File: src/rtl/bridge_pkg.sv
// Shared types and constants for the core-to-memory-bus bridge.
package bridge_pkg;

    typedef enum logic [1:0] {
        IDLE = 2'd0,
        ADDR = 2'd1,
        WAIT = 2'd2,
        DONE = 2'd3
    } bridge_state_t;

    // Read data returned on a misaligned or timed-out access.
    localparam logic [63:0] ERR_RDATA = '0;

    function automatic logic is_word_aligned(input logic [1:0] lsb);
        return (lsb == 2'b00);
    endfunction

endpackage

File: src/rtl/wait_timer.sv
// Cycle counter for the read-data wait phase; flags when the allowed wait is used up.
module wait_timer #(
    parameter int TIMEOUT = 255
) (
    input  logic i_clk,
    input  logic i_rst_n,
    input  logic i_clear,
    input  logic i_enable,
    output logic o_expired
);
    localparam int CW = $clog2(TIMEOUT + 1);

    logic [CW-1:0] r_cnt;

    assign o_expired = (r_cnt == CW'(TIMEOUT));

    // Holds at TIMEOUT so a late enable can never wrap back to zero.
    always_ff @(posedge i_clk or negedge i_rst_n) begin
        if (!i_rst_n)
            r_cnt <= '0;
        else if (i_clear)
            r_cnt <= '0;
        else if (i_enable && !o_expired)
            r_cnt <= r_cnt + 1'b1;
    end

endmodule

File: src/rtl/idmem_bus_bridge.sv
// Converts the multicycle core's single-cycle memory strobe into a REQ/GNT + RVALID bus
// transaction, stalling the core until completion and flagging misalignment/timeouts.
module idmem_bus_bridge
    import bridge_pkg::*;
#(
    parameter int AW      = 32,
    parameter int DW      = 32,
    parameter int TIMEOUT = 255
) (
    input  logic          i_clk,
    input  logic          i_rst_n,
    input  logic          i_cpu_req,
    input  logic          i_cpu_we,
    input  logic [AW-1:0] i_cpu_a,
    input  logic [DW-1:0] i_cpu_wd,
    output logic [DW-1:0] o_cpu_rd,
    output logic          o_cpu_done,
    output logic          o_cpu_stall,
    output logic          o_cpu_err,
    output logic          o_mem_req,
    output logic          o_mem_we,
    output logic [AW-1:0] o_mem_addr,
    output logic [DW-1:0] o_mem_wdata,
    input  logic          i_mem_gnt,
    input  logic          i_mem_rvalid,
    input  logic [DW-1:0] i_mem_rdata
);
    bridge_state_t r_state;
    logic          r_mem_req;
    logic          r_mem_we;
    logic [AW-1:0] r_mem_addr;
    logic [DW-1:0] r_mem_wdata;
    logic [DW-1:0] r_rd;
    logic          r_err;

    logic w_tmr_clear;
    logic w_tmr_en;
    logic w_tmr_expired;

    // Timer restarts on every granted read that still has to wait for data.
    assign w_tmr_clear = (r_state == ADDR) && i_mem_gnt && !r_mem_we && !i_mem_rvalid;
    assign w_tmr_en    = (r_state == WAIT);

    wait_timer #(
        .TIMEOUT (TIMEOUT)
    ) u_wait_timer (
        .i_clk     (i_clk),
        .i_rst_n   (i_rst_n),
        .i_clear   (w_tmr_clear),
        .i_enable  (w_tmr_en),
        .o_expired (w_tmr_expired)
    );

    always_ff @(posedge i_clk or negedge i_rst_n) begin
        if (!i_rst_n) begin
            r_state     <= IDLE;
            r_mem_req   <= 1'b0;
            r_mem_we    <= 1'b0;
            r_mem_addr  <= '0;
            r_mem_wdata <= '0;
            r_rd        <= '0;
            r_err       <= 1'b0;
        end else begin
            case (r_state)
                IDLE: begin
                    if (i_cpu_req) begin
                        if (is_word_aligned(i_cpu_a[1:0])) begin
                            r_mem_addr  <= i_cpu_a;
                            r_mem_wdata <= i_cpu_wd;
                            r_mem_we    <= i_cpu_we;
                            r_mem_req   <= 1'b1;
                            r_state     <= ADDR;
                        end else begin
                            r_rd    <= DW'(ERR_RDATA);
                            r_err   <= 1'b1;
                            r_state <= DONE;
                        end
                    end
                end
                ADDR: begin
                    if (i_mem_gnt) begin
                        r_mem_req <= 1'b0;
                        if (r_mem_we) begin
                            r_err   <= 1'b0;
                            r_state <= DONE;
                        end else if (i_mem_rvalid) begin
                            r_rd    <= i_mem_rdata;
                            r_err   <= 1'b0;
                            r_state <= DONE;
                        end else begin
                            r_state <= WAIT;
                        end
                    end
                end
                WAIT: begin
                    // Data arriving on the final allowed cycle still wins over the timeout.
                    if (i_mem_rvalid) begin
                        r_rd    <= i_mem_rdata;
                        r_err   <= 1'b0;
                        r_state <= DONE;
                    end else if (w_tmr_expired) begin
                        r_rd    <= DW'(ERR_RDATA);
                        r_err   <= 1'b1;
                        r_state <= DONE;
                    end
                end
                DONE: begin
                    r_err   <= 1'b0;
                    r_state <= IDLE;
                end
                default: r_state <= IDLE;
            endcase
        end
    end

    assign o_cpu_rd    = r_rd;
    assign o_cpu_done  = (r_state == DONE);
    assign o_cpu_err   = r_err;
    assign o_cpu_stall = (r_state == ADDR) || (r_state == WAIT) ||
                         ((r_state == IDLE) && i_cpu_req);
    assign o_mem_req   = r_mem_req;
    assign o_mem_we    = r_mem_we;
    assign o_mem_addr  = r_mem_addr;
    assign o_mem_wdata = r_mem_wdata;

endmodule
File: config.mk
export PLATFORM = ihp-sg13g2
export DESIGN_NAME = idmem_bus_bridge
export DESIGN_NICKNAME = d
export VERILOG_FILES = /design/src/rtl/bridge_pkg.sv /design/src/rtl/wait_timer.sv /design/src/rtl/idmem_bus_bridge.sv
export SDC_FILE = /design/constraint.sdc
export NUM_CORES = 1
export LEC_CHECK = 0
export BUFFER_PORTS_ARGS = -buffer_cell sg13g2_buf_4
export CAP_MARGIN = 30
export CORE_MARGIN = 20
export CORE_UTILIZATION = 49
export CTS_CLUSTER_DIAMETER = 100
export CTS_CLUSTER_SIZE = 6
export DETAILED_ROUTE_END_ITERATION = 6
export PLACE_DENSITY = 0.84
export RECOVER_POWER = 50
export SYNTH_ARGS = -nofsm -noshare
export SYNTH_HDL_FRONTEND = slang
export SYNTH_HIERARCHICAL = 1
export SYNTH_SLANG_ARGS = --single-unit
File: constraint.sdc
create_clock -name i_clk -period 1.5 [get_ports i_clk]
set_clock_uncertainty 0.15 [all_clocks]
set_input_delay 0.075 -clock i_clk [delete_from_list [all_inputs] [get_ports i_clk]]
set_output_delay 0.075 -clock i_clk [all_outputs]
set_load 0.03 [all_outputs]
==> impl_results.md, run 1 <==
- Status: finished with violations
- Wl on Metal2: approximately 14000 µm
- Filler cells: 530
- Sequential share of power: 0.512
- Combinational power share: 0.363
- Routed wire length: 24600 µm
- Nets: 792
- Die Area: approximately 29000 µm²
- RR Startpoint: u_wait_timer/r_cnt[4]$_DFFE_PN0P_
- Crit path max fanout: 7
- Clock Path Buffers: 2
- Core area: between 15000 and 20000 µm²
- Syn Inst Count: 330
- Vias in the first global route: between 4000 and 5000
- Wire per inst: between 30 and 40 µm
- Tap cells: 0
- Detailed Place HPWL: 16000 µm
- Die X: roughly 170 µm
- Mean Syn Cell Area: about 25 µm²
- Crit. End Element: flop
- Post-Syn Nets: around 430
- Peak supply drop: 25300 µV
- Worst-path clk slew: 0.04 ns
- Metal3 wire length: slightly below 9000 µm
- CP dominant cell by count: buf_1
- Metal4 wire length: between 1000 and 1500 µm
- DR vias: approximately 4000
- Critical path's slowest cell: dfrbpq_1
- R2R setup slack: just under 0.04 ns
- CP Cell Sequence: and2_2, and4_1, nor2_1, a22oi_1, nand2_2, buf_1, buf_1, mux2_1
- H-tree Lvls: 4
- TritonCTS buffer count: 17
- Synthesized area: ~8300 µm²
- Antenna violations before repair: 0
- Pin count of the biggest net entering global routing: 17
- Synth top area cells: dfrbpq_1, mux2_1, nor2b_1
- Die Y: 170 µm
- Hold Startpoint: o_mem_addr[1]$_DFFE_PN0P_
- Final GP Congestion: approximately 0.56
- Overall power: about 12 mW
- Int Pwr: approximately 8.5 mW
- First-pass iteration count of the detailed router: 4
- CTS sink count: around 110
- Reg-to-Reg End: o_cpu_rd[10]$_DFFE_PN0P_
- Synth area leader: dfrbpq_1
- IO buf count: roughly 200
- Total Routing Usage GR: 0.116
- Ports: 203
- Pre-CTS setup slack: between 0.01 and 0.015 ns
- Routed Antenna Nets: 0
- Hold endpoint: o_mem_addr[1]$_DFFE_PN0P_
- # diodes: 0
- Drt via density: 5.81
- Arrival @ worst endpoint: about 1.5 ns
- Delay-heaviest family, CP: simple AND/OR/NAND/NOR gates
- Final Setup Violations: 0
- Placed standard-cell area: around 11000 µm²
- Unrepaired setup endpoints after global routing: yes
- Gr ovfl total: 0
- Cells after DPL: roughly 560
- Synth top area share: 0.640
- DRT iter0 DRCs: 192
- Final hold violation count: 0
- Max-cap violations: 0
- Crit path kind: reg -> reg
- Initial Util: 0.514
- Post-synth cell types: 27
- Top FF cell, synth: dfrbpq_1
- NetSw: around 3.6 mW
- R2R cell count: 8
- Slew HR: 0.906
- Static Leak: approximately 350 nW
- FF+latch count, synth: 109
- Failing checks: max-fanout violations
- First-pass GRT wire length: about 36000 µm
- CTS tree: built
- Final setup margin: around 0.039 ns
- Fin. max-slew vios: 0
- Non-filler cells, final: about 700
- Number of buffers and inverters on the critical path: 2
- Share of cells above drive strength 1: 0.239
- CP max stage delay: 0.23 ns
- Worst-margin pin slew: roughly 0.24 ns
- Sw Ratio: 0.298
- Area grow syn2layout: 56.2%
- Finished Cell Area: 13000 µm²
- Commonest non-fill, non-tap cells in the layout: buf_4, buf_1, dfrbpq_1, dlygate4sd3_1, mux2_1
- Post-route minimum period: 1.46 ns
- Sequential area share after synthesis: 0.640
- PD cells: between 900 and 1000 nW/µm²
- Crit path launch type: flop
- DRC errors left: 0
- Max-fanout violation count: 1
- Hold WC Path Type: reg -> reg
- Final Cycle Share: 0.974
- Clk pwr share: 0.125
- WP data required: between 1.5 and 2 ns
- Placement Rows: 33
- Root buffer cell: buf_4
- Leading cell type in the layout, fill and taps excluded: buf_4
- Fmax: 0.684 GHz
- Hold Path Depth: 1
- Total Neg Setup Slack: 0 ns
- Skew-Pair Late Insertion Delay: 0.34 ns
- Syn. warnings: 4
==> worst reg2reg max path, stage by stage, from the launching register on <==
cell and delay, ns:
dfrbpq_1 0.23, and2_2 0.16, and4_1 0.19, nor2_1 0.05, a22oi_1 0.10, nand2_2 0.15
buf_1 0.12, buf_1 0.08, mux2_1 0.13
==> layer usage <==
metal,GRT usage,vias up,share of wire
Metal1,-,1964,-
Metal2,0.335,1927,0.59
Metal3,0.141,124,0.35
Metal4,0.0128,0,0.057
Metal5,0,-,0
==> logic make-up (layout without fill, tap and decap cells) <==
group,count (synthesis),in the layout,synth area share
AO/OA/AOI/OAI,21,21,0.0239
buffers and inverters,20,381,0.0324
flip-flops,109,109,0.640
multiplexers,97,97,0.211
AND/OR/NAND/NOR,83,83,0.0918
==> final cells by class <==
| cell class | instances | area, µm² | share of cell area |
|---|---|---|---|
| repair buffers | 358 | 4530 | 0.348 |
| clock buffers | 17 | 392 | 0.0301 |
| flip-flops and latches | 109 | 5340 | 0.410 |
| inverters | 3 | 16.3 | 0.00125 |
| clock inverters | 3 | 16.3 | 0.00125 |
| multi-input cells | 201 | 2730 | 0.210 |
==> how the worst max path moves through the flow <==
| stage | startpoint | to | slack [ns] | depth (start not counted) |
|---|---|---|---|---|
| 2_1_floorplan | u_wait_timer/r_cnt[6]$_DFFE_PN0P_ | o_cpu_rd[0]$_DFFE_PN0P_ | 0.20 | 7 |
| 3_3_place_gp | u_wait_timer/r_cnt[4]$_DFFE_PN0P_ | o_cpu_rd[30]$_DFFE_PN0P_ | 0.07 | 7 |
| 3_5_place_dp | u_wait_timer/r_cnt[4]$_DFFE_PN0P_ | o_cpu_rd[9]$_DFFE_PN0P_ | 0.01 | 7 |
| 4_1_cts | u_wait_timer/r_cnt[4]$_DFFE_PN0P_ | o_cpu_rd[6]$_DFFE_PN0P_ | 0.06 | 7 |
| 5_1_grt | u_wait_timer/r_cnt[4]$_DFFE_PN0P_ | o_cpu_rd[6]$_DFFE_PN0P_ | -0.02 | 7 |
| 6_report | u_wait_timer/r_cnt[4]$_DFFE_PN0P_ | o_cpu_rd[10]$_DFFE_PN0P_ | 0.04 | 8 |
==> power groups by stage <==
stage               clock (mW)  sequential (mW)  combinational, mW
floorplan                    0             7.05               1.66
global placement             0             6.16               4.36
detailed placement           0             6.20               4.45
CTS                       1.51             6.17               4.69
global route              1.64             6.27               4.66
finish                    1.51             6.18               4.37
==> metrics by stage <==
| stage | hold WS (ns) | utilization |
|---|---|---|
| 2_1_floorplan | 0.0220 | - |
| 3_3_place_gp | 0.120 | 0.702 |
| 3_5_place_dp | 0.120 | 0.702 |
| 4_1_cts | 0.130 | 0.832 |
| 5_1_grt | 0.122 | 0.803 |
| 6_report | 0.122 | 0.803 |
==> sequential cells by signal (all words and copies together), names as in the netlist <==
register	count
o_cpu_rd	32
o_mem_addr	32
o_mem_wdata	32
u_wait_timer/r_cnt	8
r_state	2
o_cpu_err	1
o_mem_req	1
o_mem_we	1
==> cell usage after synthesis (2+ instances only) <==
cell type    n
dfrbpq_1   109
mux2_1      95
nor2b_1     38
a21oi_1     12
nor3_1       9
and2_1       7
nand2_1      6
o21ai_1      6
buf_4        5
nor2_1       5
buf_1        4
buf_2        4
nand2b_1     4
nand3_1      4
and4_1       3
buf_8        3
inv_1        3
a22oi_1      2
mux2_2       2
nand4_1      2
==> what timing repair did <==
| item | CTS | global route |
|---|---|---|
| hold endpoints to repair | 121 | 0 |
| gates cloned | 0 | 0 |
| endpoints found under the setup margin | 1 | 29 |
| resized for setup | 0 | 6 |
| hold buffers | 103 | 0 |
| setup buffers | 3 | 2 |
(Power assumes the default switching activity.)
==> run 2, diff against run 1 <==
Settings changed: CELL_PAD_IN_SITES_DETAIL_PLACEMENT from default to 1, CELL_PAD_IN_SITES_GLOBAL_PLACEMENT from default to 2, CORE_UTILIZATION 49 to 34, PLACE_DENSITY 0.84 to 0.85, REMOVE_ABC_BUFFERS from default to 1.
==> run 2 against run 1 <==
- the run still ends with max-fanout violations unresolved
- clock power is 62% higher
- count of clock-buffer cells in the layout stayed put
- combinational power is 4% lower
- power is 5.9% higher
- final cell count is 0.29% lower
- die area is 33% higher
- maximum frequency is 4.1% higher
- global-route usage is 2.8 points lower
- sequential share of layout area is 0.41 points lower
==> impl_results.md, run 2 (synthesized netlist as in run 1, its figures left out) <==
- Status: finished with violations (unchanged)
- Failing checks: max-fanout violations (unchanged)
- Share of cells above drive strength 1: 0.200 (was 0.239)
- Cells after DPL: 564 (was 563)
- Area grow syn2layout: 57.8% (was 56.2%)
- Drt via density: 5.59 (was 5.81)
- Vias in the first global route: 4360 (was 4254)
- CP max stage delay: 0.40 ns (was 0.23 ns)
- Hold Startpoint: i_cpu_a[0] (was o_mem_addr[1]$_DFFE_PN0P_)
- Unrepaired setup endpoints after global routing: no (was yes)
- Initial Util: 0.354 (was 0.514)
- Clock Path Buffers: 2 (unchanged)
- R2R setup slack: 0.1 ns (was 0.04 ns)
- Gr ovfl total: 0 (unchanged)
- Tap cells: 0 (unchanged)
- Crit path launch type: flop (unchanged)
- Skew-Pair Late Insertion Delay: 0.29 ns (was 0.34 ns)
- Crit. End Element: flop (unchanged)
- First-pass iteration count of the detailed router: 4 (unchanged)
- Worst-margin pin slew: 0.282 ns (was 0.235 ns)
- Fin. max-slew vios: 0 (unchanged)
- Metal4 wire length: 227 µm (was 1400 µm)
- Hold endpoint: o_mem_req$_DFFE_PN0P_ (was o_mem_addr[1]$_DFFE_PN0P_)
- Ports: 203 (unchanged)
- Total Routing Usage GR: 0.0877 (was 0.116)
- Post-route minimum period: 1.40 ns (was 1.46 ns)
- Peak supply drop: 5580 µV (was 25300 µV)
- WP data required: 1.50 ns (was 1.57 ns)
- Leading cell type in the layout, fill and taps excluded: buf_1 (was buf_4)
- Placement Rows: 40 (was 33)
- DRC errors left: 0 (unchanged)
- Crit path max fanout: 6 (was 7)
- Final hold violation count: 0 (unchanged)
- Critical path's slowest cell: dlygate4sd3_1 (was dfrbpq_1)
- RR Startpoint: r_state[0]$_DFFE_PN0P_ (was u_wait_timer/r_cnt[4]$_DFFE_PN0P_)
- Die X: 197 µm (was 170 µm)
- Number of buffers and inverters on the critical path: 2 (unchanged)
- H-tree Lvls: 4 (unchanged)
- Wire per inst: 36.6 µm (was 35.5 µm)
- Delay-heaviest family, CP: buffers and inverters (was simple AND/OR/NAND/NOR gates)
- CP Cell Sequence: buf_1, nor3_1, dlygate4sd3_1, a21oi_1, and2_1, o21ai_1 (was and2_2, and4_1, nor2_1, a22oi_1, nand2_2, buf_1, buf_1, mux2_1)
- DR vias: 3854 (was 4015)
- CTS sink count: 109 (unchanged)
- IO buf count: 202 (unchanged)
- Antenna violations before repair: 0 (unchanged)
- # diodes: 0 (unchanged)
- Crit path kind: reg -> reg (unchanged)
- Worst-path clk slew: 0.03 ns (was 0.04 ns)
- Die Area: 38700 µm² (was 29100 µm²)
- Arrival @ worst endpoint: 1.41 ns (was 1.54 ns)
- Fmax: 0.712 GHz (was 0.684 GHz)
- CTS tree: built (unchanged)
- Final Cycle Share: 0.936 (was 0.974)
- Hold WC Path Type: in -> reg (was reg -> reg)
- Wl on Metal2: 13200 µm (was 14400 µm)
- DRT iter0 DRCs: 131 (was 192)
- Commonest non-fill, non-tap cells in the layout: buf_1, dfrbpq_1, buf_4, dlygate4sd3_1, mux2_1 (was buf_4, buf_1, dfrbpq_1, dlygate4sd3_1, mux2_1)
- Nets: 790 (was 792)
- Metal3 wire length: 11800 µm (was 8710 µm)
- TritonCTS buffer count: 17 (unchanged)
- Non-filler cells, final: 689 (was 691)
- Static Leak: 720 nW (was 348 nW)
- PD cells: 970 nW/µm² (was 926 nW/µm²)
- Root buffer cell: buf_8 (was buf_4)
- Max-fanout violation count: 1 (unchanged)
- Routed Antenna Nets: 0 (unchanged)
- Detailed Place HPWL: 17400 µm (was 16000 µm)
- Final Util: 0.558 (was 0.803)
- First-pass GRT wire length: 37000 µm (was 36000 µm)
- Final Setup Violations: 0 (unchanged)
- Max-cap violations: 0 (unchanged)
- Routed wire length: 25200 µm (was 24600 µm)
- Slew HR: 0.887 (was 0.906)
- Reg-to-Reg End: o_cpu_err$_DFFE_PN0P_ (was o_cpu_rd[10]$_DFFE_PN0P_)
- Final GP Congestion: 0.605 (was 0.560)
- R2R cell count: 6 (was 8)
- Die Y: 197 µm (was 170 µm)
- Hold Path Depth: 5 (was 1)
- Pin count of the biggest net entering global routing: 17 (unchanged)
- Total Neg Setup Slack: 0 ns (unchanged)
- Core area: 23600 µm² (was 16200 µm²)
## run 2: area by class of cell
type                       count  area [µm²]
fill                        1407       10400
sequential                   109        5340
timing repair buffer         356        4310
multi-input combinational    201        2730
clock buffer                  17         749
clock inverter                 3        16.3
inverter                       3        16.3
## run 2: power breakdown
part	internal, mW	switching, mW
Sequential	5.66	0.474
Clock	1.60	0.848
Combinational	1.83	2.37
## run 2: tightest hold or removal path, cell delays in order
cell	delay, ns
buf_4	0.07
nor2_1	0.04
nand3_1	0.07
buf_2	0.15
nand2_1	0.06
## run 2: timing repair
action	CTS	global route
setup endpoints to repair	0	55
hold endpoints to repair	100	0
hold buffers	103	0
gates resized for setup	0	5
setup buffers	0	2
## run 2: worst max path at each step
| stage | startpoint | to | slack (ns) | cells after the start |
|---|---|---|---|---|
| after floorplan | r_state[0]$_DFFE_PN0P_ | o_mem_addr[10]$_DFFE_PN0P_ | -1.51 | 3 |
| after global placement | u_wait_timer/r_cnt[4]$_DFFE_PN0P_ | o_cpu_rd[30]$_DFFE_PN0P_ | 0.04 | 7 |
| after detailed placement | u_wait_timer/r_cnt[4]$_DFFE_PN0P_ | o_cpu_rd[30]$_DFFE_PN0P_ | 0.008 | 7 |
| after CTS | u_wait_timer/r_cnt[4]$_DFFE_PN0P_ | o_cpu_rd[31]$_DFFE_PN0P_ | 0.006 | 7 |
| after global routing | r_state[0]$_DFFE_PN0P_ | o_cpu_err$_DFFE_PN0P_ | 0.0003 | 6 |
| final | r_state[0]$_DFFE_PN0P_ | o_cpu_err$_DFFE_PN0P_ | 0.1 | 6 |
## run 2: through the flow
step	power (mW)	hold WS [ns]	area, µm²	setup WS, ns
6_report	12.8	0.0603	13200	0.0960
5_1_grt	13.3	0.0851	13200	0.000262
4_1_cts	13.4	0.0504	13900	0.00603
3_5_place_dp	10.7	0.120	11400	0.00781
3_3_place_gp	10.6	0.118	11400	0.0444
2_1_floorplan	8.57	0.0220	8080	-1.51
## run 2: metal layers
metal | share of wire | GRT usage | vias to the layer above
Metal5 | 0 | 0 | -
Metal4 | 0.0090 | 0.000458 | 0
Metal3 | 0.47 | 0.144 | 44
Metal2 | 0.52 | 0.214 | 1847
Metal1 | - | - | 1963
==> run 3, diff against run 2 <==
Settings changed: CORE_MARGIN 20 to default.
==> run 3 against run 2 <==
- worst hold slack improved by 0.060 ns
- first-iteration DRC count increased by 41%
- largest cell class unchanged
- count of clock-buffer cells in the layout stayed put
- the run still ends with max-fanout violations unresolved
- critical path depth rose by 2
- register-to-register slack hardly changed
- wire length fell by 5.8%
- global-route usage about the same
- critical path type unchanged
==> impl_results.md, run 3 (synthesized netlist as in run 1, its figures left out) <==
- Tap cells: 0 (unchanged)
- Area grow syn2layout: 57.7% (was 57.8%)
- Hold Startpoint: o_mem_addr[0]$_DFFE_PN0P_ (was i_cpu_a[0])
- Worst hold slack: 0.120 ns (was 0.0603 ns)
- TritonCTS buffer count: 17 (unchanged)
- Routed wire length: 23700 µm (was 25200 µm)
- Worst setup path startpoint: u_wait_timer/r_cnt[4]$_DFFE_PN0P_ (was r_state[0]$_DFFE_PN0P_)
- Max-fanout violation count: 1 (unchanged)
- Placed standard-cell area: 11400 µm² (about the same)
- Die Area: 36700 µm² (was 38700 µm²)
- Peak supply drop: 9360 µV (was 5580 µV)
- Antenna violations before repair: 0 (unchanged)
- Status: finished with violations (unchanged)
- Final Cycle Share: 0.931 (was 0.936)
- Hold endpoint: o_mem_addr[0]$_DFFE_PN0P_ (was o_mem_req$_DFFE_PN0P_)
- DR vias: 3773 (was 3854)
- Post-route minimum period: 1.40 ns (about the same)
- Root buffer cell: buf_8 (unchanged)
- Die Y: 192 µm (was 197 µm)
- Final GP Congestion: 0.563 (was 0.605)
- Total Neg Setup Slack: 0 ns (unchanged)
- Detailed Place HPWL: 16000 µm (was 17400 µm)
- First-pass GRT wire length: 35300 µm (was 37000 µm)
- CP max stage delay: 0.22 ns (was 0.40 ns)
- Core area: 24200 µm² (was 23600 µm²)
- Failing checks: max-fanout violations (unchanged)
- Routed Antenna Nets: 0 (unchanged)
- Drt via density: 5.51 (was 5.59)
- # diodes: 0 (unchanged)
- H-tree Lvls: 4 (unchanged)
- CP Cell Sequence: and2_2, and4_1, nor2_1, a22oi_1, nand2_2, buf_8, buf_2, mux2_1 (was buf_1, nor3_1, dlygate4sd3_1, a21oi_1, and2_1, o21ai_1)
- First-pass iteration count of the detailed router: 4 (unchanged)
- Final Setup Violations: 0 (unchanged)
- Share of cells above drive strength 1: 0.197 (was 0.200)
- Pin count of the biggest net entering global routing: 17 (unchanged)
- Vias in the first global route: 4249 (was 4360)
- Total Routing Usage GR: 0.0876 (was 0.0877)
- Leading cell type in the layout, fill and taps excluded: buf_1 (unchanged)
- Static Leak: 760 nW (was 720 nW)
- IO buf count: 202 (unchanged)
- Max-cap violations: 0 (unchanged)
- Gr ovfl total: 0 (unchanged)
- Slew HR: 0.888 (was 0.887)
- Number of buffers and inverters on the critical path: 2 (unchanged)
- Clock Path Buffers: 2 (unchanged)
- Final Util: 0.544 (was 0.558)
- Commonest non-fill, non-tap cells in the layout: buf_1, dfrbpq_1, buf_4, dlygate4sd3_1, mux2_1 (unchanged)
- Final setup margin: 0.104 ns (was 0.0960 ns)
- R2R setup slack: 0.10 ns (was 0.1 ns)
- CTS sink count: 109 (unchanged)
- WP data required: 1.53 ns (was 1.50 ns)
- Die X: 192 µm (was 197 µm)
- Arrival @ worst endpoint: 1.42 ns (was 1.41 ns)
- Delay-heaviest family, CP: simple AND/OR/NAND/NOR gates (was buffers and inverters)
- Ports: 203 (unchanged)
- Fmax: 0.716 GHz (was 0.712 GHz)
- Finished Cell Area: 13200 µm² (about the same)
- Critical path's slowest cell: dfrbpq_1 (was dlygate4sd3_1)
- Initial Util: 0.345 (was 0.354)
- Fin. max-slew vios: 0 (unchanged)
- Nets: 786 (was 790)
- Crit path kind: reg -> reg (unchanged)
- RR Startpoint: u_wait_timer/r_cnt[4]$_DFFE_PN0P_ (was r_state[0]$_DFFE_PN0P_)
- Worst-path clk slew: 0.03 ns (about the same)
- Placement Rows: 41 (was 40)
- Crit path max fanout: 6 (unchanged)
- Hold Path Depth: 1 (was 5)
- Crit. End Element: flop (unchanged)
- Reg-to-Reg End: o_cpu_rd[25]$_DFFE_PN0P_ (was o_cpu_err$_DFFE_PN0P_)
- Crit path launch type: flop (unchanged)
- Pre-CTS setup slack: -0.00981 ns (was 0.00781 ns)
- Hold WC Path Type: reg -> reg (was in -> reg)
- CTS tree: built (unchanged)
- DRT iter0 DRCs: 185 (was 131)
- DRC errors left: 0 (unchanged)
- Skew-Pair Late Insertion Delay: 0.29 ns (about the same)
- Final hold violation count: 0 (unchanged)
- PD cells: 966 nW/µm² (was 970 nW/µm²)
- Worst-margin pin slew: 0.281 ns (was 0.282 ns)
- Wire per inst: 34.6 µm (was 36.6 µm)
- Unrepaired setup endpoints after global routing: no (unchanged)
- R2R cell count: 8 (was 6)
[run 3: cell count changes in the layout (fill, tap and decap cells not counted)]
| cell | before | now |
|---|---|---|
| buf_8 | 2 | 3 |
| buf_2 | 8 | 2 |
| buf_4 | 105 | 107 |
| buf_1 | 139 | 138 |
[run 3: timing repair]
action                                 in CTS  in global routing
endpoints found under the hold margin     105                  0
gates cloned                                0                  0
pin swaps                                   0                  0
hold buffers                              103                  0
resized for setup                           1                  4
setup buffers                               0                  3
setup endpoints to repair                   8                 30
[run 3: layout make-up]
type | count | area (µm²)
clock inverter | 3 | 16.3
clock buffer | 17 | 749
inverter | 3 | 16.3
multi-input combinational | 201 | 2730
sequential | 109 | 5340
timing repair buffer | 352 | 4300
fill | 1446 | 11000
[run 3: how the worst max path moves through the flow]
stage               cells after the start                    endpoint  slack, ns
floorplan                               3  o_mem_addr[10]$_DFFE_PN0P_      -1.51
global placement                        7    o_cpu_rd[16]$_DFFE_PN0P_       0.04
detailed placement                      7     o_cpu_rd[4]$_DFFE_PN0P_      -0.01
CTS                                     7    o_cpu_rd[25]$_DFFE_PN0P_       0.01
global route                            8    o_cpu_rd[11]$_DFFE_PN0P_      0.001
finish                                  8    o_cpu_rd[25]$_DFFE_PN0P_       0.10
[run 3: layer usage]
metal | GRT usage | vias to the layer above | wire length, µm | part of all wire
Metal2 | 0.227 | 1798 | 13200 | 0.56
Metal1 | - | 1949 | - | -
Metal4 | 0.00183 | 0 | 241 | 0.010
Metal5 | 0 | - | 0 | 0
Metal3 | 0.132 | 26 | 10300 | 0.43
[run 3: metrics by stage]
step | total power [mW] | cells
after global routing | 13.3 | 685
final | 12.7 | 685
after detailed placement | 10.6 | 559
after global placement | 10.5 | 559
after floorplan | 8.57 | 313
after CTS | 13.3 | 682
[run 3: power breakdown]
group	internal [mW]	switching, mW
clock network	1.60	0.848
registers	5.66	0.484
logic	1.81	2.31
